## src/rtl/la_seq_adder_ctrl.sv

```systemverilog
// Sequential WIDTH-bit adder: one shared 4-bit CLA slice, one nibble per cycle, LSB first.
// Latency: out_valid rises NIB cycles after the operand accept edge; one op per NIB+2 cycles.
// Backpressure: in_ready only in IDLE; the result is held in DONE until out_ready is seen.
//
// Ports (la_seq_adder_ctrl):
//   clk, rst_n           rising-edge clock, asynchronous active-low reset
//   in_valid / in_ready  operand handshake carrying A, B, Cin
//   out_valid/ out_ready result handshake carrying Sum, Cout, Pout
//   busy                 high while an operation is in flight or awaiting handoff
// Ports (la_adder4): a_i, b_i, cin_i -> sum_o, cout_o, pout_o (group propagate)

module la_adder4 (
   input  logic [3:0] a_i,
   input  logic [3:0] b_i,
   input  logic       cin_i,
   output logic [3:0] sum_o,
   output logic       cout_o,
   output logic       pout_o
);
   logic [3:0] g;
   logic [3:0] p;
   logic [4:0] c;

   assign g = a_i & b_i;
   assign p = a_i ^ b_i;

   // Carry lookahead: every carry is expressed directly in terms of cin_i.
   assign c[0] = cin_i;
   assign c[1] = g[0] | (p[0] & cin_i);
   assign c[2] = g[1] | (p[1] & g[0]) | (p[1] & p[0] & cin_i);
   assign c[3] = g[2] | (p[2] & g[1]) | (p[2] & p[1] & g[0])
               | (p[2] & p[1] & p[0] & cin_i);
   assign c[4] = g[3] | (p[3] & g[2]) | (p[3] & p[2] & g[1])
               | (p[3] & p[2] & p[1] & g[0]) | (p[3] & p[2] & p[1] & p[0] & cin_i);

   assign sum_o  = p ^ c[3:0];
   assign cout_o = c[4];
   assign pout_o = &p;
endmodule

module la_seq_adder_ctrl #(
   parameter int WIDTH = 16
) (
   input  logic             clk,
   input  logic             rst_n,
   input  logic             in_valid,
   output logic             in_ready,
   input  logic [WIDTH-1:0] A,
   input  logic [WIDTH-1:0] B,
   input  logic             Cin,
   output logic             out_valid,
   input  logic             out_ready,
   output logic [WIDTH-1:0] Sum,
   output logic             Cout,
   output logic             Pout,
   output logic             busy
);
   localparam int NIB  = WIDTH / 4;
   // Keep the index at least 1 bit wide so WIDTH=4 still elaborates.
   localparam int IDXW = (NIB > 1) ? $clog2(NIB) : 1;

   localparam logic [IDXW-1:0] IDX_ONE  = IDXW'(1);
   localparam logic [IDXW-1:0] IDX_LAST = IDXW'(NIB - 1);

   localparam logic [1:0] S_IDLE = 2'd0;
   localparam logic [1:0] S_RUN  = 2'd1;
   localparam logic [1:0] S_DONE = 2'd2;

   logic [1:0]       state_q;
   logic [1:0]       state_d;
   logic [WIDTH-1:0] a_q;
   logic [WIDTH-1:0] b_q;
   logic             c_q;      // carry into the current nibble
   logic             p_q;      // running AND of nibble propagates
   logic [IDXW-1:0]  idx_q;
   logic [WIDTH-1:0] sum_q;
   logic             cout_q;
   logic             pout_q;

   logic [3:0]       a_nib;
   logic [3:0]       b_nib;
   logic [3:0]       s_nib;
   logic             co_nib;
   logic             po_nib;
   logic             last_nib;

   // Nibble base is idx*4, formed by appending two zero bits.
   assign a_nib    = a_q[{idx_q, 2'b00} +: 4];
   assign b_nib    = b_q[{idx_q, 2'b00} +: 4];
   assign last_nib = (idx_q == IDX_LAST);

   la_adder4 u_slice (
      .a_i    (a_nib),
      .b_i    (b_nib),
      .cin_i  (c_q),
      .sum_o  (s_nib),
      .cout_o (co_nib),
      .pout_o (po_nib)
   );

   always_comb begin
      state_d = state_q;
      case (state_q)
         S_IDLE:  if (in_valid)  state_d = S_RUN;
         S_RUN:   if (last_nib)  state_d = S_DONE;
         S_DONE:  if (out_ready) state_d = S_IDLE;
         default:                state_d = S_IDLE;
      endcase
   end

   always_ff @(posedge clk or negedge rst_n) begin
      if (!rst_n) begin
         state_q <= S_IDLE;
         a_q     <= '0;
         b_q     <= '0;
         c_q     <= 1'b0;
         p_q     <= 1'b0;
         idx_q   <= '0;
         sum_q   <= '0;
         cout_q  <= 1'b0;
         pout_q  <= 1'b0;
      end else begin
         state_q <= state_d;
         case (state_q)
            S_IDLE: begin
               if (in_valid) begin
                  a_q   <= A;
                  b_q   <= B;
                  c_q   <= Cin;
                  p_q   <= 1'b1;
                  idx_q <= '0;
               end
            end
            S_RUN: begin
               sum_q[{idx_q, 2'b00} +: 4] <= s_nib;
               c_q   <= co_nib;
               p_q   <= p_q & po_nib;
               idx_q <= idx_q + IDX_ONE;
               if (last_nib) begin
                  cout_q <= co_nib;
                  pout_q <= p_q & po_nib;
               end
            end
            default: ;
         endcase
      end
   end

   assign in_ready  = (state_q == S_IDLE);
   assign out_valid = (state_q == S_DONE);
   assign busy      = (state_q == S_RUN) || (state_q == S_DONE);
   assign Sum       = sum_q;
   assign Cout      = cout_q;
   assign Pout      = pout_q;
endmodule

```

## config.mk

```make
export PLATFORM = asap7
export DESIGN_NAME = la_seq_adder_ctrl
export DESIGN_NICKNAME = d
export VERILOG_FILES = /design/src/rtl/la_seq_adder_ctrl.sv
export SDC_FILE = /design/constraint.sdc
export NUM_CORES = 1
export LEC_CHECK = 0
export BUFFER_PORTS_ARGS = -buffer_cell BUFx3_ASAP7_75t_R
export CORE_ASPECT_RATIO = 0.9
export CORE_UTILIZATION = 45
export CORNER = WC
export CTS_CLUSTER_DIAMETER = 30
export CTS_CLUSTER_SIZE = 25
export DETAILED_ROUTE_END_ITERATION = 10
export GPL_TIMING_DRIVEN = 0
export PLACE_DENSITY_LB_ADDON = 0.05
export SKIP_LAST_GASP = 1
export SLEW_MARGIN = 30
export SYNTH_ARGS = -nofsm -noshare
export SYNTH_HDL_FRONTEND = slang
export SYNTH_SLANG_ARGS = --single-unit
```

## constraint.sdc

```tcl
# times in ps, capacitances in fF
create_clock -name clk -period 630 [get_ports clk]
set_input_delay 0 -clock clk [delete_from_list [all_inputs] [get_ports clk]]
set_output_delay 0 -clock clk [all_outputs]
set_load 10 [all_outputs]
```

## asap7_excerpts/config.mk

```make
# Some lines of asap7/config.mk
# A value set with ?= is a default, which the design's own settings replace.
export DONT_USE_CELLS          = *x1p*_ASAP7* *xp*_ASAP7*
export DONT_USE_CELLS          += SDF* ICG*
export IO_PLACER_H             ?= M4
export IO_PLACER_V             ?= M5
export MIN_ROUTING_LAYER       ?= M2
export MIN_CLK_ROUTING_LAYER   ?= M4
export MAX_ROUTING_LAYER       ?= M7
```

## asap7_excerpts/tech.lef

```lef
# Some lines of asap7/lef/asap7_tech_1x_201209.lef
LAYER M2
  TYPE ROUTING ;
  DIRECTION HORIZONTAL ;
  WIDTH 0.018 ;
  PITCH 0.045 0.036 ;
END M2
LAYER M3
  TYPE ROUTING ;
  DIRECTION VERTICAL ;
  PITCH 0.036 ;
  WIDTH 0.018 ;
END M3
LAYER M4
  TYPE ROUTING ;
  DIRECTION HORIZONTAL ;
  PITCH 0.048 ;
  WIDTH 0.024 ;
END M4
LAYER M5
  TYPE ROUTING ;
  DIRECTION VERTICAL ;
  PITCH 0.048 ;
  WIDTH 0.024 ;
END M5
LAYER M6
  TYPE ROUTING ;
  DIRECTION HORIZONTAL ;
  PITCH 0.064 ;
  WIDTH 0.032 ;
END M6
LAYER M7
  TYPE ROUTING ;
  DIRECTION VERTICAL ;
  PITCH 0.064 ;
  WIDTH 0.032 ;
  TYPE ROUTING ;
  DIRECTION VERTICAL ;
END M7
# Some lines of asap7/lef/asap7sc7p5t_28_R_1x_220121a.lef
SITE asap7sc7p5t
  CLASS CORE ;
  SIZE 0.054 BY 0.270 ;
END asap7sc7p5t
```

## asap7_excerpts/setRC.tcl

```tcl
# Some lines of asap7/setRC.tcl
# kohm/um and fF/um, for estimates until the routed wires are extracted.
set_layer_rc -layer M2 -resistance 4.62311E-02 -capacitance 1.84542E-01
set_layer_rc -layer M3 -resistance 3.63251E-02 -capacitance 1.53955E-01
set_layer_rc -layer M4 -resistance 2.03083E-02 -capacitance 1.89434E-01
set_layer_rc -layer M5 -resistance 1.93005E-02 -capacitance 1.71593E-01
set_layer_rc -layer M6 -resistance 1.18619E-02 -capacitance 1.76146E-01
set_layer_rc -layer M7 -resistance 1.25311E-02 -capacitance 1.47030E-01
set_wire_rc -signal -resistance 3.23151E-02 -capacitance 1.73323E-01
set_wire_rc -clock -resistance 5.13971E-02 -capacitance 1.44549E-01
```

## asap7_excerpts/cells.lib

```liberty
/* Parts of the Liberty data used for synthesis and timing (excerpt, values as in the source). It
   holds, for a selection of cell families, the type with the most total area after synthesis of run
   1. Some cells of the worst setup path after synthesis of run 1 are included. Some of that path's
   arcs have their delay table, in full. Where several tables fit an arc's edges, the slowest sets
   its delay; tables that set no delay on this path are left out. The other tables are samples, cut
   to their first index points. All files have the units and conditions of the first. Everything
   else is left out. */
/* asap7/lib/NLDM/asap7sc7p5t_AO_RVT_SS_nldm_211120.lib.gz */
library (asap7sc7p5t_AO_RVT_SS_nldm_211120) {
  delay_model : table_lookup;
  capacitive_load_unit (1,ff);
  leakage_power_unit : "1pW";
  time_unit : "1ps";
  voltage_unit : "1V";
  nom_temperature : 100;
  nom_voltage : 0.63;
  operating_conditions (PVT_0P63V_100C) {
    process : 1;
    temperature : 100;
    voltage : 0.63;
  }
  power_lut_template (power_template_7x7_x1) {
    variable_1 : input_transition_time;
    variable_2 : total_output_net_capacitance;
  }
  cell (AO211x2_ASAP7_75t_R) {
    area : 0.23328;
    leakage_power () {
      value : 2513.79;
    }
    pin (Y) {
      direction : output;
      function : "(A1 * A2) + (B) + (C)";
      max_capacitance : 92.16;
      internal_power () {
        related_pin : "C";
        when : "(!A1 * !A2 * !B)";
        rise_power (power_template_7x7_x1) {
          index_1 ("5, 10, 20");
          index_2 ("1.44, 2.88, 5.76");
          values ( \
            "0.12279, 0.128404, 0.134237", \
            "0.118655, 0.124349, 0.130097", \
            "0.112843, 0.118067, 0.123282" \
          );
        }
      }
    }
    pin (A1) {
      direction : input;
      capacitance : 0.843544;
    }
    pin (A2) {
      direction : input;
      capacitance : 0.793978;
    }
    pin (B) {
      direction : input;
      capacitance : 0.768002;
    }
    pin (C) {
      direction : input;
      capacitance : 0.807729;
    }
  }
}
/* asap7/lib/NLDM/asap7sc7p5t_SEQ_RVT_SS_nldm_220123.lib */
library (asap7sc7p5t_SEQ_RVT_SS_nldm_220123) {
  power_lut_template (passive_power_template_7x1) {
    variable_1 : input_transition_time;
  }
  cell (DFFASRHQNx1_ASAP7_75t_R) {
    area : 0.37908;
    leakage_power () {
      value : 4004.39;
    }
    pin (QN) {
      direction : output;
      function : "IQN";
      max_capacitance : 46.08;
    }
    pin (CLK) {
      direction : input;
      capacitance : 0.433982;
      internal_power () {
        when : "(!D * !RESETN * !SETN * !QN)";
        rise_power (passive_power_template_7x1) {
          index_1 ("5, 10, 20");
          values ( \
            "0.212268, 0.210696, 0.208206" \
          );
        }
      }
    }
    pin (D) {
      direction : input;
      capacitance : 0.527811;
    }
    pin (RESETN) {
      direction : input;
      capacitance : 0.704025;
    }
    pin (SETN) {
      direction : input;
      capacitance : 1.02641;
    }
    ff (IQN,IQNN) {
      clear : "!SETN";
      clocked_on : "CLK";
      next_state : "!D";
      preset : "!RESETN";
    }
  }
}
/* asap7/lib/NLDM/asap7sc7p5t_SIMPLE_RVT_SS_nldm_211120.lib.gz */
library (asap7sc7p5t_SIMPLE_RVT_SS_nldm_211120) {
  lu_table_template (delay_template_7x7_x1) {
    variable_1 : input_net_transition;
    variable_2 : total_output_net_capacitance;
  }
  cell (AND2x2_ASAP7_75t_R) {
    area : 0.08748;
    leakage_power () {
      value : 2258.46;
    }
    pin (Y) {
      direction : output;
      function : "(A * B)";
      max_capacitance : 92.16;
    }
    pin (A) {
      direction : input;
      capacitance : 0.447496;
    }
    pin (B) {
      direction : input;
      capacitance : 0.490388;
    }
  }
  cell (AND4x1_ASAP7_75t_R) {
    area : 0.10206;
    pin (Y) {
      direction : output;
      function : "(A * B * C * D)";
      max_capacitance : 46.08;
      timing () {
        related_pin : "B";
        timing_sense : positive_unate;
        timing_type : combinational;
        cell_rise (delay_template_7x7_x1) {
          index_1 ("5, 10, 20, 40, 80, 160, 320");
          index_2 ("0.72, 1.44, 2.88, 5.76, 11.52, 23.04, 46.08");
          values ( \
            "41.2075, 47.7128, 58.716, 78.2764, 115.579, 189.352, 336.595", \
            "42.3584, 48.8892, 59.8913, 79.4636, 116.759, 190.543, 337.783", \
            "44.5637, 51.158, 62.1317, 81.7258, 119.025, 192.821, 340.045", \
            "49.3543, 55.7968, 66.75, 86.3224, 123.52, 197.304, 344.544", \
            "57.5649, 64.2542, 75.4826, 95.1994, 132.571, 206.376, 353.638", \
            "70.1957, 77.0123, 88.434, 108.48, 146.364, 220.27, 367.512", \
            "89.2526, 96.5832, 108.334, 128.777, 166.628, 241.102, 388.857" \
          );
        }
      }
    }
    pin (A) {
      direction : input;
      capacitance : 0.553061;
    }
    pin (B) {
      direction : input;
      capacitance : 0.510941;
    }
    pin (C) {
      direction : input;
      capacitance : 0.507309;
    }
    pin (D) {
      direction : input;
      capacitance : 0.526481;
    }
  }
  cell (FAx1_ASAP7_75t_R) {
    area : 0.20412;
    pin (CON) {
      direction : output;
      function : "(!A * !B) + (!A * !CI) + (!B * !CI)";
      max_capacitance : 46.08;
      timing () {
        related_pin : "CI";
        timing_sense : negative_unate;
        timing_type : combinational;
        when : "(!A * B)";
        cell_rise (delay_template_7x7_x1) {
          index_1 ("5, 10, 20, 40, 80, 160, 320");
          index_2 ("0.72, 1.44, 2.88, 5.76, 11.52, 23.04, 46.08");
          values ( \
            "27.9516, 37.3704, 55.892, 92.704, 166.124, 312.832, 606.115", \
            "29.31, 38.8267, 57.3897, 94.336, 167.778, 314.371, 607.774", \
            "32.0129, 41.5366, 60.1928, 97.097, 170.549, 317.345, 610.632", \
            "38.159, 47.5405, 66.3862, 103.154, 176.615, 323.43, 616.578", \
            "48.9991, 60.1423, 78.7871, 115.905, 189.378, 335.944, 628.896", \
            "62.8874, 77.562, 102.234, 142.413, 215.432, 362.049, 653.64", \
            "81.2644, 100.136, 133.055, 185.991, 268.186, 413.807, 706.208" \
          );
        }
      }
    }
    pin (SN) {
      direction : output;
      function : "(A * B * !CI) + (A * !B * CI) + (!A * B * CI) + (!A * !B * !CI)";
      max_capacitance : 46.08;
    }
    pin (A) {
      direction : input;
      capacitance : 1.68142;
    }
    pin (B) {
      direction : input;
      capacitance : 1.83977;
    }
    pin (CI) {
      direction : input;
      capacitance : 1.3961;
    }
  }
  cell (NAND2x1_ASAP7_75t_R) {
    area : 0.08748;
    leakage_power () {
      value : 1019.9;
    }
    pin (Y) {
      direction : output;
      function : "(!A) + (!B)";
      max_capacitance : 46.08;
    }
    pin (A) {
      direction : input;
      capacitance : 0.924899;
    }
    pin (B) {
      direction : input;
      capacitance : 0.924444;
    }
  }
  cell (NOR2x1_ASAP7_75t_R) {
    area : 0.08748;
    leakage_power () {
      value : 1352.53;
    }
    pin (Y) {
      direction : output;
      function : "(!A * !B)";
      max_capacitance : 46.08;
    }
    pin (A) {
      direction : input;
      capacitance : 0.940205;
    }
    pin (B) {
      direction : input;
      capacitance : 0.955654;
    }
  }
}
```

# [Yosys cells after proc, flatten, opt, wreduce, memory -nomap -nowiden]
# Index checks and enable logic that the tools add are counted.
[op_classes] n_addsub=2 eq_ne=6 n_shift=4 mux=11 n_bitwise=30 reduce_logical=8
[op_table] op="$shiftx 16x5->4" count=2
[op_table] op="$and 1x1->1" count=17
[op_table] op="$bwmux 16" count=1
[op_table] op="$shift 4x6->16 const A" count=1
[op_table] op="$shiftx 4x6->16" count=1
[op_table] op="$or 1x1->1" count=10
[op_table] op="$mux 2" count=4
[op_table] op="$xor 4x4->4" count=2
[op_table] op="$neg 4->6" count=1
[op_table] op="$pmux 2 s3" count=1
[op_table] op="$reduce_and 2->1" count=3
[op_table] op="$and 4x4->4" count=1
[op_table] op="$eq 2x2->1 const B" count=2
[op_table] op="$ne 2x2->1 const B" count=2
[op_table] op="$pmux 1 s2" count=2
[op_table] op="$pmux 2 s2" count=1
[op_table] op="$reduce_and 4->1" count=1
[op_table] op="$reduce_and 3->1" count=1
[op_table] op="$add 2x1->2 const B" count=1
[op_table] op="$eq 2x1->1 const B" count=1
[op_table] op="$logic_not 2->1" count=1
[op_table] op="$mux 1" count=2
[op_table] op="$ne 2x1->1 const B" count=1
[op_table] op="$reduce_bool 2->1" count=1
[op_table] op="$logic_or 1x1->1" count=1
[totals] register_bits=56 in_bits=37 out_inout_bits=21 wordCells=70

# [Longest topological paths before layout]
# Gate-level depths: netlist of run 1.
[logic_depth] word_depth=9 ltp_mapped=10

# [Cells and area by module]
# Synthesis of run 1 repeated with hierarchy kept, for this count alone.
[hier_totals] cells_unflattened=292 area_unflattened_um2=42.953
[by_module_without_submodules] module="la_seq_adder_ctrl" n_inst=1 cells_each=274 area_per_inst_um2=40.503
[by_module_without_submodules] module="la_adder4" n_inst=1 cells_each=18 area_per_inst_um2=2.449

# [Worst setup path after synthesis of run 1]
# No wires, ideal clock.
[synth_timing] path_type="register to register" startpoint="reg idx_q[1]" endpoint="reg sum_q[3] (netlist: Sum[3])" arrival_time_ps=480.9 required_ps=593.8 setup_slack_ps=112.9 path_stages_with_launch=10 period_less_slack_ps=517.1 cell_sequence="DFFASRHQNx1 > INVx2 > BUFx3 > AO211x2 > AND2x2 > INVx1 > FAx1 > MAJx2 > OR4x1 > AND4x1"
[synth_between] elab_chain_len=9 word_cells_on_any_way=24
[synth_rtl] element="start: declaration" line="75" rtl="logic [IDXW-1:0] idx_q;"
[synth_rtl] element="start signal: assignment" line="138" rtl="idx_q <= idx_q + IDX_ONE;"
[synth_rtl] element="$shiftx 16x5->4, on equally long branches" line="88, 89"
[synth_rtl] element="$xor 4x4->4 / $and 4x4->4 (equally long branches)" line="25, 24"
[synth_rtl] element="$and 1x1->1, on equally long branches" line="31, 32"
[synth_rtl] element="$or 1x1->1, or another cell as far along" line="31" rtl="assign c[3] = g[2] | (p[2] & g[1]) | (p[2] & p[1] & g[0])"
[synth_rtl] element="$or 1x1->1 / $and 1x1->1 (equally long branches)" line="31, 32"
[synth_rtl] element="$or 1x1->1" line="32" rtl="| (p[2] & p[1] & p[0] & cin_i);"
[synth_rtl] element="$xor 4x4->4" line="36" rtl="assign sum_o = p ^ c[3:0];"
[synth_rtl] element="$shiftx 4x6->16" line="135" rtl="sum_q[{idx_q, 2'b00} +: 4] <= s_nib;"
[synth_rtl] element="$bwmux 16 *" line="135"
[synth_rtl] element="end signal: indexed assignment" line="135"
[synth_rtl] element="end: declaration" line="76" rtl="logic [WIDTH-1:0] sum_q;"
# Every way passes the cells marked *; elsewhere a longest branch is shown, timed or not.
# A chain may end at the register's enable or synchronous reset.

# [Final worst setup path of run 1]
[layout_timing] startpoint="reg idx_q[1]" endpoint="reg sum_q[11] (netlist: Sum[11])"
# The elaborated chain is that of the path after synthesis.

# [The excerpt's cells in the synthesized netlist of run 1]
[synth_cell_usage] cell_type="DFFASRHQNx1" count=56 area_um2=21.228
[synth_cell_usage] cell_type="AO211x2" count=14 area_um2=3.266
[synth_cell_usage] cell_type="NOR2x1" count=35 area_um2=3.062
[synth_cell_usage] cell_type="AND2x2" count=28 area_um2=2.449
[synth_cell_usage] cell_type="NAND2x1" count=25 area_um2=2.187
[synth_cell_usage] cell_type="AND4x1" count=5 area_um2=0.510
[synth_cell_usage] cell_type="FAx1" count=1 area_um2=0.204
[synth_cell_usage] cell_type="other types (24)" count=163 area_um2=15.163
[synth_cell_usage] cell_type="total" count=327 area_um2=48.070

# [Cell delays on the worst setup path before layout of run 1]
# No wires, ideal clock.
[synth_path_start] path_type="register to register" launch_clock_arrival_ps=0.0
[synth_arcs] cell_type="DFFASRHQNx1" pins="CLK to QN" edges="rise to fall" in_slew_ps=0.0 load_fF=3.75 arc_delay_ps=108.3
[synth_arcs] cell_type="INVx2" pins="A to Y" edges="fall to rise" in_slew_ps=68.3 load_fF=5.12 arc_delay_ps=42.4
[synth_arcs] cell_type="BUFx3" pins="A to Y" edges="rise to rise" in_slew_ps=52.2 load_fF=7.57 arc_delay_ps=51.3
[synth_arcs] cell_type="AO211x2" pins="A2 to Y" edges="rise to rise" in_slew_ps=42.5 load_fF=2.44 arc_delay_ps=52.0
[synth_arcs] cell_type="AND2x2" pins="B to Y" edges="rise to rise" in_slew_ps=28.2 load_fF=1.44 arc_delay_ps=35.4
[synth_arcs] cell_type="INVx1" pins="A to Y" edges="rise to fall" in_slew_ps=18.7 load_fF=1.40 arc_delay_ps=16.6
[synth_arcs] cell_type="FAx1" pins="CI to CON" edges="fall to rise" in_slew_ps=18.3 load_fF=2.04 arc_delay_ps=48.8
[synth_arcs] cell_type="MAJx2" pins="A to Y" edges="rise to rise" in_slew_ps=90.0 load_fF=2.01 arc_delay_ps=57.8
[synth_arcs] cell_type="OR4x1" pins="C to Y" edges="rise to rise" in_slew_ps=26.1 load_fF=0.51 arc_delay_ps=26.6
[synth_arcs] cell_type="AND4x1" pins="B to Y" edges="rise to rise" in_slew_ps=14.3 load_fF=0.53 arc_delay_ps=41.6
[synth_path_end] arrival_time_ps=480.9 required_ps=593.8 setup_slack_ps=112.9

==> metrics.yaml, run 1 <==
outcome:
  outcome: "finished clean"
setup_path:
  crit_fanout: 10
  reg2reg_setup_slack_ps: 63
  worstSetupStartpointType: "flip-flop"
  endpoint: "Sum[11]$_DFFE_PN0P_"
  timing.rr.start: "idx_q[1]$_DFFE_PN0P_"
  path_class: "flip-flop to flip-flop"
  slowest_stage: "DFFASRHQNx1"
  crit_arrival_ps: 626
  crit_start: "idx_q[1]$_DFFE_PN0P_"
  worstSetupEndpointType: "flip-flop"
  path_cells: "INVx2 -> BUFx3 -> AO211x2 -> AND2x2 -> INVx1 -> FAx1 -> MAJx2 -> OR4x1 -> AND4x1"
  r2r_end: "Sum[11]$_DFFE_PN0P_"
  critPathMaxStageDelay_ps: 130
  worstPathRequired_ps: 689
  rr_worst_depth: 9
clock_tree:
  cts_tree: "built"
  numCtsBuffers: 5
  post-cts-setup-buffer-count: 0
  cts-root-buf: "BUFx4"
  cts_buffer_depth: 2
  ctsHoldBuffers: 105
  cts.sinks: 56
  clkLatencyLatePin_ps: 86
  clk_pin_slew_ps: 46
  htreeDepth: 2
layout:
  syn2layout_area_growth_pct: 38.19
  nets: 589
  antenna_cells: 0
  layout-drive-gt1-share: 0.4783
  final_util: 0.6296
pwr:
  power_density_nw_per_um2: 10670
  p_switching_mw: 0.3175
  peakVddDrop_mv: 4.772
  pwr-share-comb: 0.676
  seqPwrFrac: 0.251
  power.internal_mw: 0.3904
  swShare: 0.4481
  leakagePower_nw: 626.1
  power.total_mw: 0.7085
  clkPwrFrac: 0.073
logic_synthesis:
  synthMostInstantiatedCell: "DFFASRHQNx1"
  yosysTopAreaCell: "DFFASRHQNx1"
  ys_top_cells_by_area: "DFFASRHQNx1 (44%), AO211x2 (6.8%), AO21x1 (6.7%)"
  synth_commonest_cells: "DFFASRHQNx1 (56), AO21x1 (37), NOR2x1 (35)"
  synth_area_per_cell_sq_um: 0.1470
  ys_seq_area_frac: 0.4416
  async_flop_share: 1.000
  synth.distinct_cells: 31
  syn_area_sq_um: 48.07
  synth_top_area_frac: 0.4416
  ys_seq_elements: 56
  yosysWarningCount: 1
  netlist_instances: 327
  synth_flop_cell: "DFFASRHQNx1"
floorplan:
  die_y_um: 11.81
  dieArea_sq_um: 152.2
  die_w_um: 12.89
  ios: 58
  coreArea_sq_um: 105.5
  initial_core_util: 0.4556
  rows: 36
timing:
  report.final.slew_viol_count: 0
  relSlewSlack: 0.6434
  max_freq_mhz: 1763
  setup_viol: 0
  fin_crit_sh: 0.9004
  tightest_slew_ps: 114.1
  finalCriticalPeriod_ps: 567.3
  grt_setup_unrepaired: "no"
  hold_viol: 0
  setup_tns_ps: 0
  skew_ps: 6.706
  fin_ws_ps: 62.73
drt:
  num_vias: 3754
  wl_m4_um: 70
  viasPerCell: 6.016
  m2Wirelength_um: 381
  dr.pass1.iters: 2
  drt-initial-drc-count: 46
  avgRoutedWirePerCell_um: 1.598
  wl_m3_um: 514
  drt_wl_total_um: 997
  drcViolationCount: 0
  final_antenna_net_count: 0
place:
  preCtsSetupSlack_ps: 70.13
  dpl.hpwl_um: 695.5
  io_buffers: 57
  finalWeightedCongestion: 0.5654
global_route:
  grt_overflow: 0
  grt_max_degree: 57
  grt_pass1_wl_um: 1643
  grt_usage: 0.08260
  grt_pass1_vias: 3659
hold_path:
  hp-class: "primary input to flip-flop"
flow_run:
  maxCapViolCount: 0
## cell type report
cell class | count | area, sq um
plain buffers | 18 | 1.400
clock buffers | 8 | 1.094
fillers | 581 | 39.07
inverters | 31 | 1.371
multi-input cells | 221 | 24.03
flip-flops and latches | 56 | 21.23
well taps | 72 | 2.100
tie cells | 56 | 2.449
repair buffers | 162 | 12.76
## how the worst min path moves through the flow
stage | to | from | cells after the start
global route | idx_q[0]$_DFFE_PN0P_ | in_valid | 5
detailed placement | a_q[5]$_DFFE_PN0P_ | A[5] | 2
CTS | idx_q[0]$_DFFE_PN0P_ | in_valid | 5
floorplan | Cout$_DFFE_PN0P_ | rst_n | 0
global placement | a_q[9]$_DFFE_PN0P_ | A[9] | 2
finish | idx_q[0]$_DFFE_PN0P_ | in_valid | 5
## logic make-up after synthesis
| kind of cell | share of synthesized area |
|---|---|
| XOR/XNOR | 0.01001 |
| buffers and inverters | 0.05763 |
| flip-flops | 0.4416 |
| AND/OR/NAND/NOR | 0.2153 |
| adder cells (fa/ha/maj) | 0.01244 |
| other | 0.0009099 |
| AO/OA/AOI/OAI | 0.2621 |
## metrics by stage
stage | hold WS [ps] | area (sq um) | cells
detailed placement | 34.29 | 57.58 | 511
finish | 5.650 | 66.43 | 624
global placement | 33.94 | 57.56 | 511
CTS | 5.270 | 66.43 | 624
global route | 4.984 | 66.43 | 624
floorplan | -28.25 | 50.48 | 382
## power groups by stage
stage	Combinational [mW]	Clock [mW]	Sequential (mW)
floorplan	0.378	0	0.175
detailed placement	0.445	0	0.180
global route	0.502	0.0548	0.181
finish	0.479	0.0517	0.178
global placement	0.443	0	0.180
CTS	0.479	0.0521	0.178
## critical path: cells and delay by family, from the launching register on
| family | cells | cell delay, ps |
|---|---|---|
| and+or+nand+nor | 3 | 109 |
| adders and majority gates | 2 | 117 |
| buffers and inverters | 3 | 125 |
| DFF | 1 | 130 |
| AOI/OAI and AO/OA | 1 | 56 |
## cell usage in the layout, fill, tap and decap left out, drive strengths merged, types with 3 or more instances in the layout
master	instances
MAJ	3
AO221	4
NAND2	25
OR3	7
TIEHI	56
OA211	4
AND4	5
AO22	3
AND3	3
AOI22	6
AOI211	7
OA21	15
XNOR2	3
BUF	188
DFFASRHQN	56
OR2	4
AND2	28
INV	31
AO21	38
NOR2	35
AO211	14
OR4	9
## per-layer routing
metal	global-route usage	part of all wire	vias to the layer above
M1	-	-	1504
M6	0	0	0
M3	0.1822	0.52	148
M2	0.1767	0.38	2069
M7	0	0	-
M5	0.01949	0.031	0
M4	0.02285	0.070	33
## registers in the layout, summed over array words and instances (netlist names)
| name | flops |
|---|---|
| Sum | 16 |
| a_q | 16 |
| b_q | 16 |
| idx_q | 2 |
| state_q | 2 |
| Cout | 1 |
| Pout | 1 |
| c_q | 1 |
| p_q | 1 |
Note: power is estimated with default switching activity, not from simulation.
==> run 2: changes to the inputs <==
RECOVER_POWER = 100   (was not set)
==> run 2 against run 1 <==
The run now ends with max-slew violations unresolved. Worst hold slack gained 0.27 ps. Clock skew fell by 0.089 ps. Wire length is the same. Clock power about the same. Global-route usage unchanged. Register-to-register slack worse by 16 ps. Via count grew 0.96%.
==> metrics.yaml, run 2 (same netlist as run 1, synthesis figures left out) <==
timing:
  setup_viol: 0  # unchanged
  tightest_slew_ps: 366.7  # +252.6 ps
  finalCriticalPeriod_ps: 583.6  # +16.32 ps
  report.final.slew_viol_count: 57  # +57
  grt_setup_unrepaired: "no"
  hold_viol: 0  # unchanged
  fin_hold_ws_ps: 5.925  # +0.2747 ps
  relSlewSlack: -0.1458  # -0.7893
  skew_ps: 6.617  # -0.08923 ps
  max_freq_mhz: 1714  # -2.8%
  fin_crit_sh: 0.9263  # +0.02590
  setup_tns_ps: 0  # unchanged
  fin_ws_ps: 46.41  # -16.32 ps
clock_tree:
  cts_buffer_depth: 2  # unchanged
  cts_tree: "built"
  numCtsBuffers: 5  # unchanged
  clkLatencyLatePin_ps: 86  # about the same
  cts-root-buf: "BUFx4"
  cts.sinks: 56  # unchanged
  clk_pin_slew_ps: 46  # about the same
  htreeDepth: 2  # unchanged
floorplan:
  die_w_um: 12.89  # unchanged
  dieArea_sq_um: 152.2  # unchanged
  die_y_um: 11.81  # unchanged
  initial_core_util: 0.4556  # unchanged
  ios: 58  # unchanged
  rows: 36  # unchanged
  coreArea_sq_um: 105.5  # unchanged
hold_path:
  hp-class: "primary input to flip-flop"
outcome:
  outcome: "finished, violations left"
  violations: "max-slew violations"
place:
  preCtsSetupSlack_ps: 70.13  # unchanged
  io_buffers: 57  # unchanged
  place_inst: 511  # unchanged
  dpl.hpwl_um: 695.5  # unchanged
  finalWeightedCongestion: 0.5654  # unchanged
setup_path:
  path_class: "flip-flop to flip-flop"
  crit_arrival_ps: 643  # +16 ps
  worstSetupStartpointType: "flip-flop"
  worstSetupEndpointType: "flip-flop"
  worstPathRequired_ps: 689  # about the same
  crit_fanout: 10  # unchanged
layout:
  syn2layout_area_growth_pct: 37.25
  antenna_cells: 0  # unchanged
  layout_commonest_cell: "BUFx2"
  layout-drive-gt1-share: 0.4783  # unchanged
  final_cells: 624  # unchanged
  final_cell_mix: "BUFx2 (141), DFFASRHQNx1 (56), TIEHIx1 (56)"
  nets: 589  # unchanged
  final_util: 0.6253  # -0.004285
global_route:
  grt_pass1_vias: 3659  # unchanged
  grt_overflow: 0  # unchanged
  grt_pass1_wl_um: 1643  # unchanged
  grt_max_degree: 57  # unchanged
  grt_usage: 0.08260  # unchanged
drt:
  avgRoutedWirePerCell_um: 1.598  # unchanged
  drt_wl_total_um: 997  # unchanged
  num_vias: 3790  # +0.96%
  viasPerCell: 6.074  # +0.96%
  final_antenna_net_count: 0  # unchanged
  drcViolationCount: 0  # unchanged
  drt-initial-drc-count: 63  # +37%
  dr.pass1.iters: 4  # +2
pwr:
  leakagePower_nw: 611.1  # -2.4%
  power_density_nw_per_um2: 10640  # -0.27%
  peakVddDrop_mv: 4.706  # -1.4%
flow_run:
  maxCapViolCount: 0  # unchanged
-- run 2: stage by stage --
stage | power, mW | instance area, sq um
6_report | 0.7018 | 65.97
5_1_grt | 0.7306 | 65.97
4_1_cts | 0.7094 | 66.43
3_5_place_dp | 0.6258 | 57.58
3_3_place_gp | 0.6232 | 57.56
2_1_floorplan | 0.5530 | 50.48
-- run 2: repair_timing --
item / 4_1_cts / 5_1_grt
endpoints found under the hold margin: 94 / 0
hold buffers: 105 / 0
setup endpoints to repair: 0 / 0
setup buffers: 0 / 0
-- run 2: worst paths after layout --
kind / from / to / slack [ps] / depth (start not counted)
max: idx_q[1]$_DFFE_PN0P_ / Sum[11]$_DFFE_PN0P_ / 46 / 9
min: in_valid / idx_q[0]$_DFFE_PN0P_ / 6 / 5
max reg2reg: idx_q[1]$_DFFE_PN0P_ / Sum[11]$_DFFE_PN0P_ / 46 / 9
min reg2reg: Sum[11]$_DFFE_PN0P_ / Sum[11]$_DFFE_PN0P_ / 102 / 2
max in group asynchronous: rst_n / a_q[2]$_DFFE_PN0P_ / 463 / 5
min in group asynchronous: rst_n / p_q$_DFFE_PN0P_ / 88 / 5
-- run 2: area by class of cell --
cell class / count / area (sq um)
multi-input combinational: 221 / 24.03
tap: 72 / 2.100
sequential: 56 / 21.23
tie: 56 / 2.449
timing repair buffer: 162 / 12.35
clock buffer: 8 / 1.094
inverter: 31 / 1.371
fill: 595 / 39.53
buffer: 18 / 1.356
-- run 2: power breakdown --
| group | internal (mW) | switching, mW | total (mW) |
|---|---|---|---|
| sequential | 0.144 | 0.0337 | 0.178 |
| combinational | 0.214 | 0.258 | 0.473 |
| clock | 0.0259 | 0.0255 | 0.0514 |
-- run 2: critical path: stages, from the launching register on --
cell and delay, ps:
DFFASRHQNx1 129, INVx2 51, BUFx2 68, AO211x2 61, AND2x2 37, INVx1 18, FAx1 56, MAJx2 63
OR4x1 29, AND4x1 43
-- run 2: metal layers --
layer	routed length, um	track usage
M3	515	0.1822
M6	0	0
M5	28	0.01949
M2	388	0.1767
M4	64	0.02285
M7	0	0
==> run 3: changes to the inputs <==
BUFFER_PORTS_ARGS = not set   (was -buffer_cell BUFx3_ASAP7_75t_R)
DONT_BUFFER_PORTS = 1   (was not set)
SETUP_SLACK_MARGIN = 50.0   (was not set)
==> run 3 against run 2 <==
The run still ends with max-slew violations unresolved. Sequential power barely moved. Cell count fell by 3.5%. Setup slack improved by 4.8 ps. Maximum frequency rose by 0.83%. Worst hold slack improved by 3.0 ps. Sequential share of layout area rose by 1.3 points. Combinational power fell by 2%. Core utilization fell by 2.3 points. Sequential cell count did not move. Critical path depth did not move. Register-to-register slack improved by 5 ps. Largest power group unchanged.
==> metrics.yaml, run 3 (same netlist as run 1, synthesis figures left out) <==
clock_tree:
  post-cts-setup-buffer-count: 0  # unchanged
  cts-root-buf: "BUFx4"
  clkLatencyLatePin_ps: 85  # about the same
  numCtsBuffers: 5  # unchanged
  cts_buffer_depth: 2  # unchanged
  cts_tree: "built"
  clk_pin_slew_ps: 43  # -3 ps
  cts.sinks: 56  # unchanged
  htreeDepth: 2  # unchanged
global_route:
  grt_usage: 0.08075  # -0.001847
  grt_overflow: 0  # unchanged
  grt_pass1_vias: 3339  # -8.7%
  grt_max_degree: 57  # unchanged
  grt_pass1_wl_um: 1589  # -3.3%
timing:
  relSlewSlack: -0.1503  # -0.004448
  setup_tns_ps: 0  # unchanged
  setup_viol: 0  # unchanged
  fin_crit_sh: 0.9187  # -0.007659
  max_freq_mhz: 1728  # +0.83%
  hold_viol: 0  # unchanged
  fin_hold_ws_ps: 8.948  # +3.023 ps
  grt_setup_unrepaired: "no"
  fin_ws_ps: 51.24  # +4.825 ps
  report.final.slew_viol_count: 57  # unchanged
  tightest_slew_ps: 368.1  # +1.423 ps
  finalCriticalPeriod_ps: 578.8  # -4.825 ps
  skew_ps: 6.222  # -0.3957 ps
layout:
  layout-drive-gt1-share: 0.4566  # -0.02166
  syn2layout_area_growth_pct: 32.09
  antenna_cells: 0  # unchanged
  final_cell_mix: "BUFx2 (157), DFFASRHQNx1 (56), TIEHIx1 (56)"
  nets: 570  # -3.2%
  nFillCells: 564  # -5.2%
  final_util: 0.6019  # -0.02349
  layout_commonest_cell: "BUFx2"
drt:
  drt_wl_total_um: 1034  # +3.7%
  avgRoutedWirePerCell_um: 1.718  # +7.5%
  drcViolationCount: 0  # unchanged
  num_vias: 3632  # -4.2%
  drt-initial-drc-count: 60  # -4.8%
  dr.pass1.iters: 3  # -1
  wl_m3_um: 517  # +0.39%
  wl_m4_um: 71  # +11%
  final_antenna_net_count: 0  # unchanged
  m2Wirelength_um: 405  # +4.4%
  viasPerCell: 6.033  # -0.67%
setup_path:
  worstSetupStartpointType: "flip-flop"
  worstPathRequired_ps: 688  # about the same
  rr_worst_depth: 9  # unchanged
  worstSetupEndpointType: "flip-flop"
  path_class: "flip-flop to flip-flop"
  crit_arrival_ps: 637  # -6 ps
  r2r_end: "Sum[3]$_DFFE_PN0P_"
  reg2reg_setup_slack_ps: 51  # +5 ps
  timing.rr.start: "idx_q[1]$_DFFE_PN0P_"
  crit_fanout: 10  # unchanged
place:
  finalWeightedCongestion: 0.5592  # -1.1%
  dpl.hpwl_um: 686.6  # -1.3%
  io_buffers: 0  # -100%
  preCtsSetupSlack_ps: 71.79  # +1.651 ps
outcome:
  violations: "max-slew violations"
  outcome: "finished, violations left"
floorplan:
  ios: 58  # unchanged
  initial_core_util: 0.4556  # unchanged
  coreArea_sq_um: 105.5  # unchanged
  die_y_um: 11.81  # unchanged
  die_w_um: 12.89  # unchanged
  dieArea_sq_um: 152.2  # unchanged
  rows: 36  # unchanged
pwr:
  peakVddDrop_mv: 4.434  # -5.8%
  power_density_nw_per_um2: 10650  # +0.12%
  leakagePower_nw: 566.2  # -7.3%
hold_path:
  hp-class: "primary input to flip-flop"
  hold-path-endpoint: "idx_q[0]$_DFFE_PN0P_"
  hp-start: "in_valid"
  min_path_cells: 5  # unchanged
flow_run:
  maxCapViolCount: 0  # unchanged
[run 3: worst max path at each step]
| stage | slack [ps] | endpoint | from | cells past startpoint |
|---|---|---|---|---|
| detailed placement | 72 | Sum[3]$_DFFE_PN0P_ | idx_q[1]$_DFFE_PN0P_ | 9 |
| CTS | 67 | Sum[3]$_DFFE_PN0P_ | idx_q[1]$_DFFE_PN0P_ | 9 |
| global placement | 73 | Sum[3]$_DFFE_PN0P_ | idx_q[1]$_DFFE_PN0P_ | 9 |
| floorplan | 113 | Sum[3]$_DFFE_PN0P_ | idx_q[1]$_DFFE_PN0P_ | 9 |
| global route | 34 | Sum[11]$_DFFE_PN0P_ | idx_q[1]$_DFFE_PN0P_ | 9 |
| finish | 51 | Sum[3]$_DFFE_PN0P_ | idx_q[1]$_DFFE_PN0P_ | 9 |
[run 3: critical path: stages (launching register included)]
cell and delay, ps:
DFFASRHQNx1 129, INVx2 51, BUFx2 68, AO211x2 61, AND2x2 38, INVx1 18, FAx1 53, MAJx2 61
OR4x1 28, AND4x1 43
[run 3: routing by layer]
metal	track usage	vias up	share of wire
M7	0	-	0
M6	0	0	0
M5	0.02004	0	0.039
M4	0.02338	33	0.069
M3	0.1652	151	0.50
M2	0.1863	1985	0.39
M1	-	1463	-
[run 3: repair_timing]
action,in CTS,in global routing
hold buffers,102,41
endpoints found under the hold margin,94,21
endpoints found under the setup margin,0,0
[run 3: stage by stage]
step	instances	cell area [sq um]	power, mW
after floorplan	382	50.48	0.5530
after global placement	454	52.58	0.5969
after detailed placement	454	52.58	0.5986
after CTS	561	60.73	0.6745
after global routing	602	63.50	0.7033
final	602	63.50	0.6763
[run 3: area by class of cell]
cell class	count	area, sq um	share of cell area
multi-input cells	221	24.03	0.3784
flip-flops and latches	56	21.23	0.3343
repair buffers	143	10.45	0.1646
tie cells	56	2.449	0.03858
well taps	72	2.100	0.03307
inverters	31	1.371	0.02158
plain buffers	18	1.356	0.02135
clock buffers	5	0.5103	0.008037
[run 3: report_power, final]
part | internal (mW) | switching, mW
Combinational | 0.207 | 0.256
Clock | 0.0114 | 0.0238
Sequential | 0.144 | 0.0344
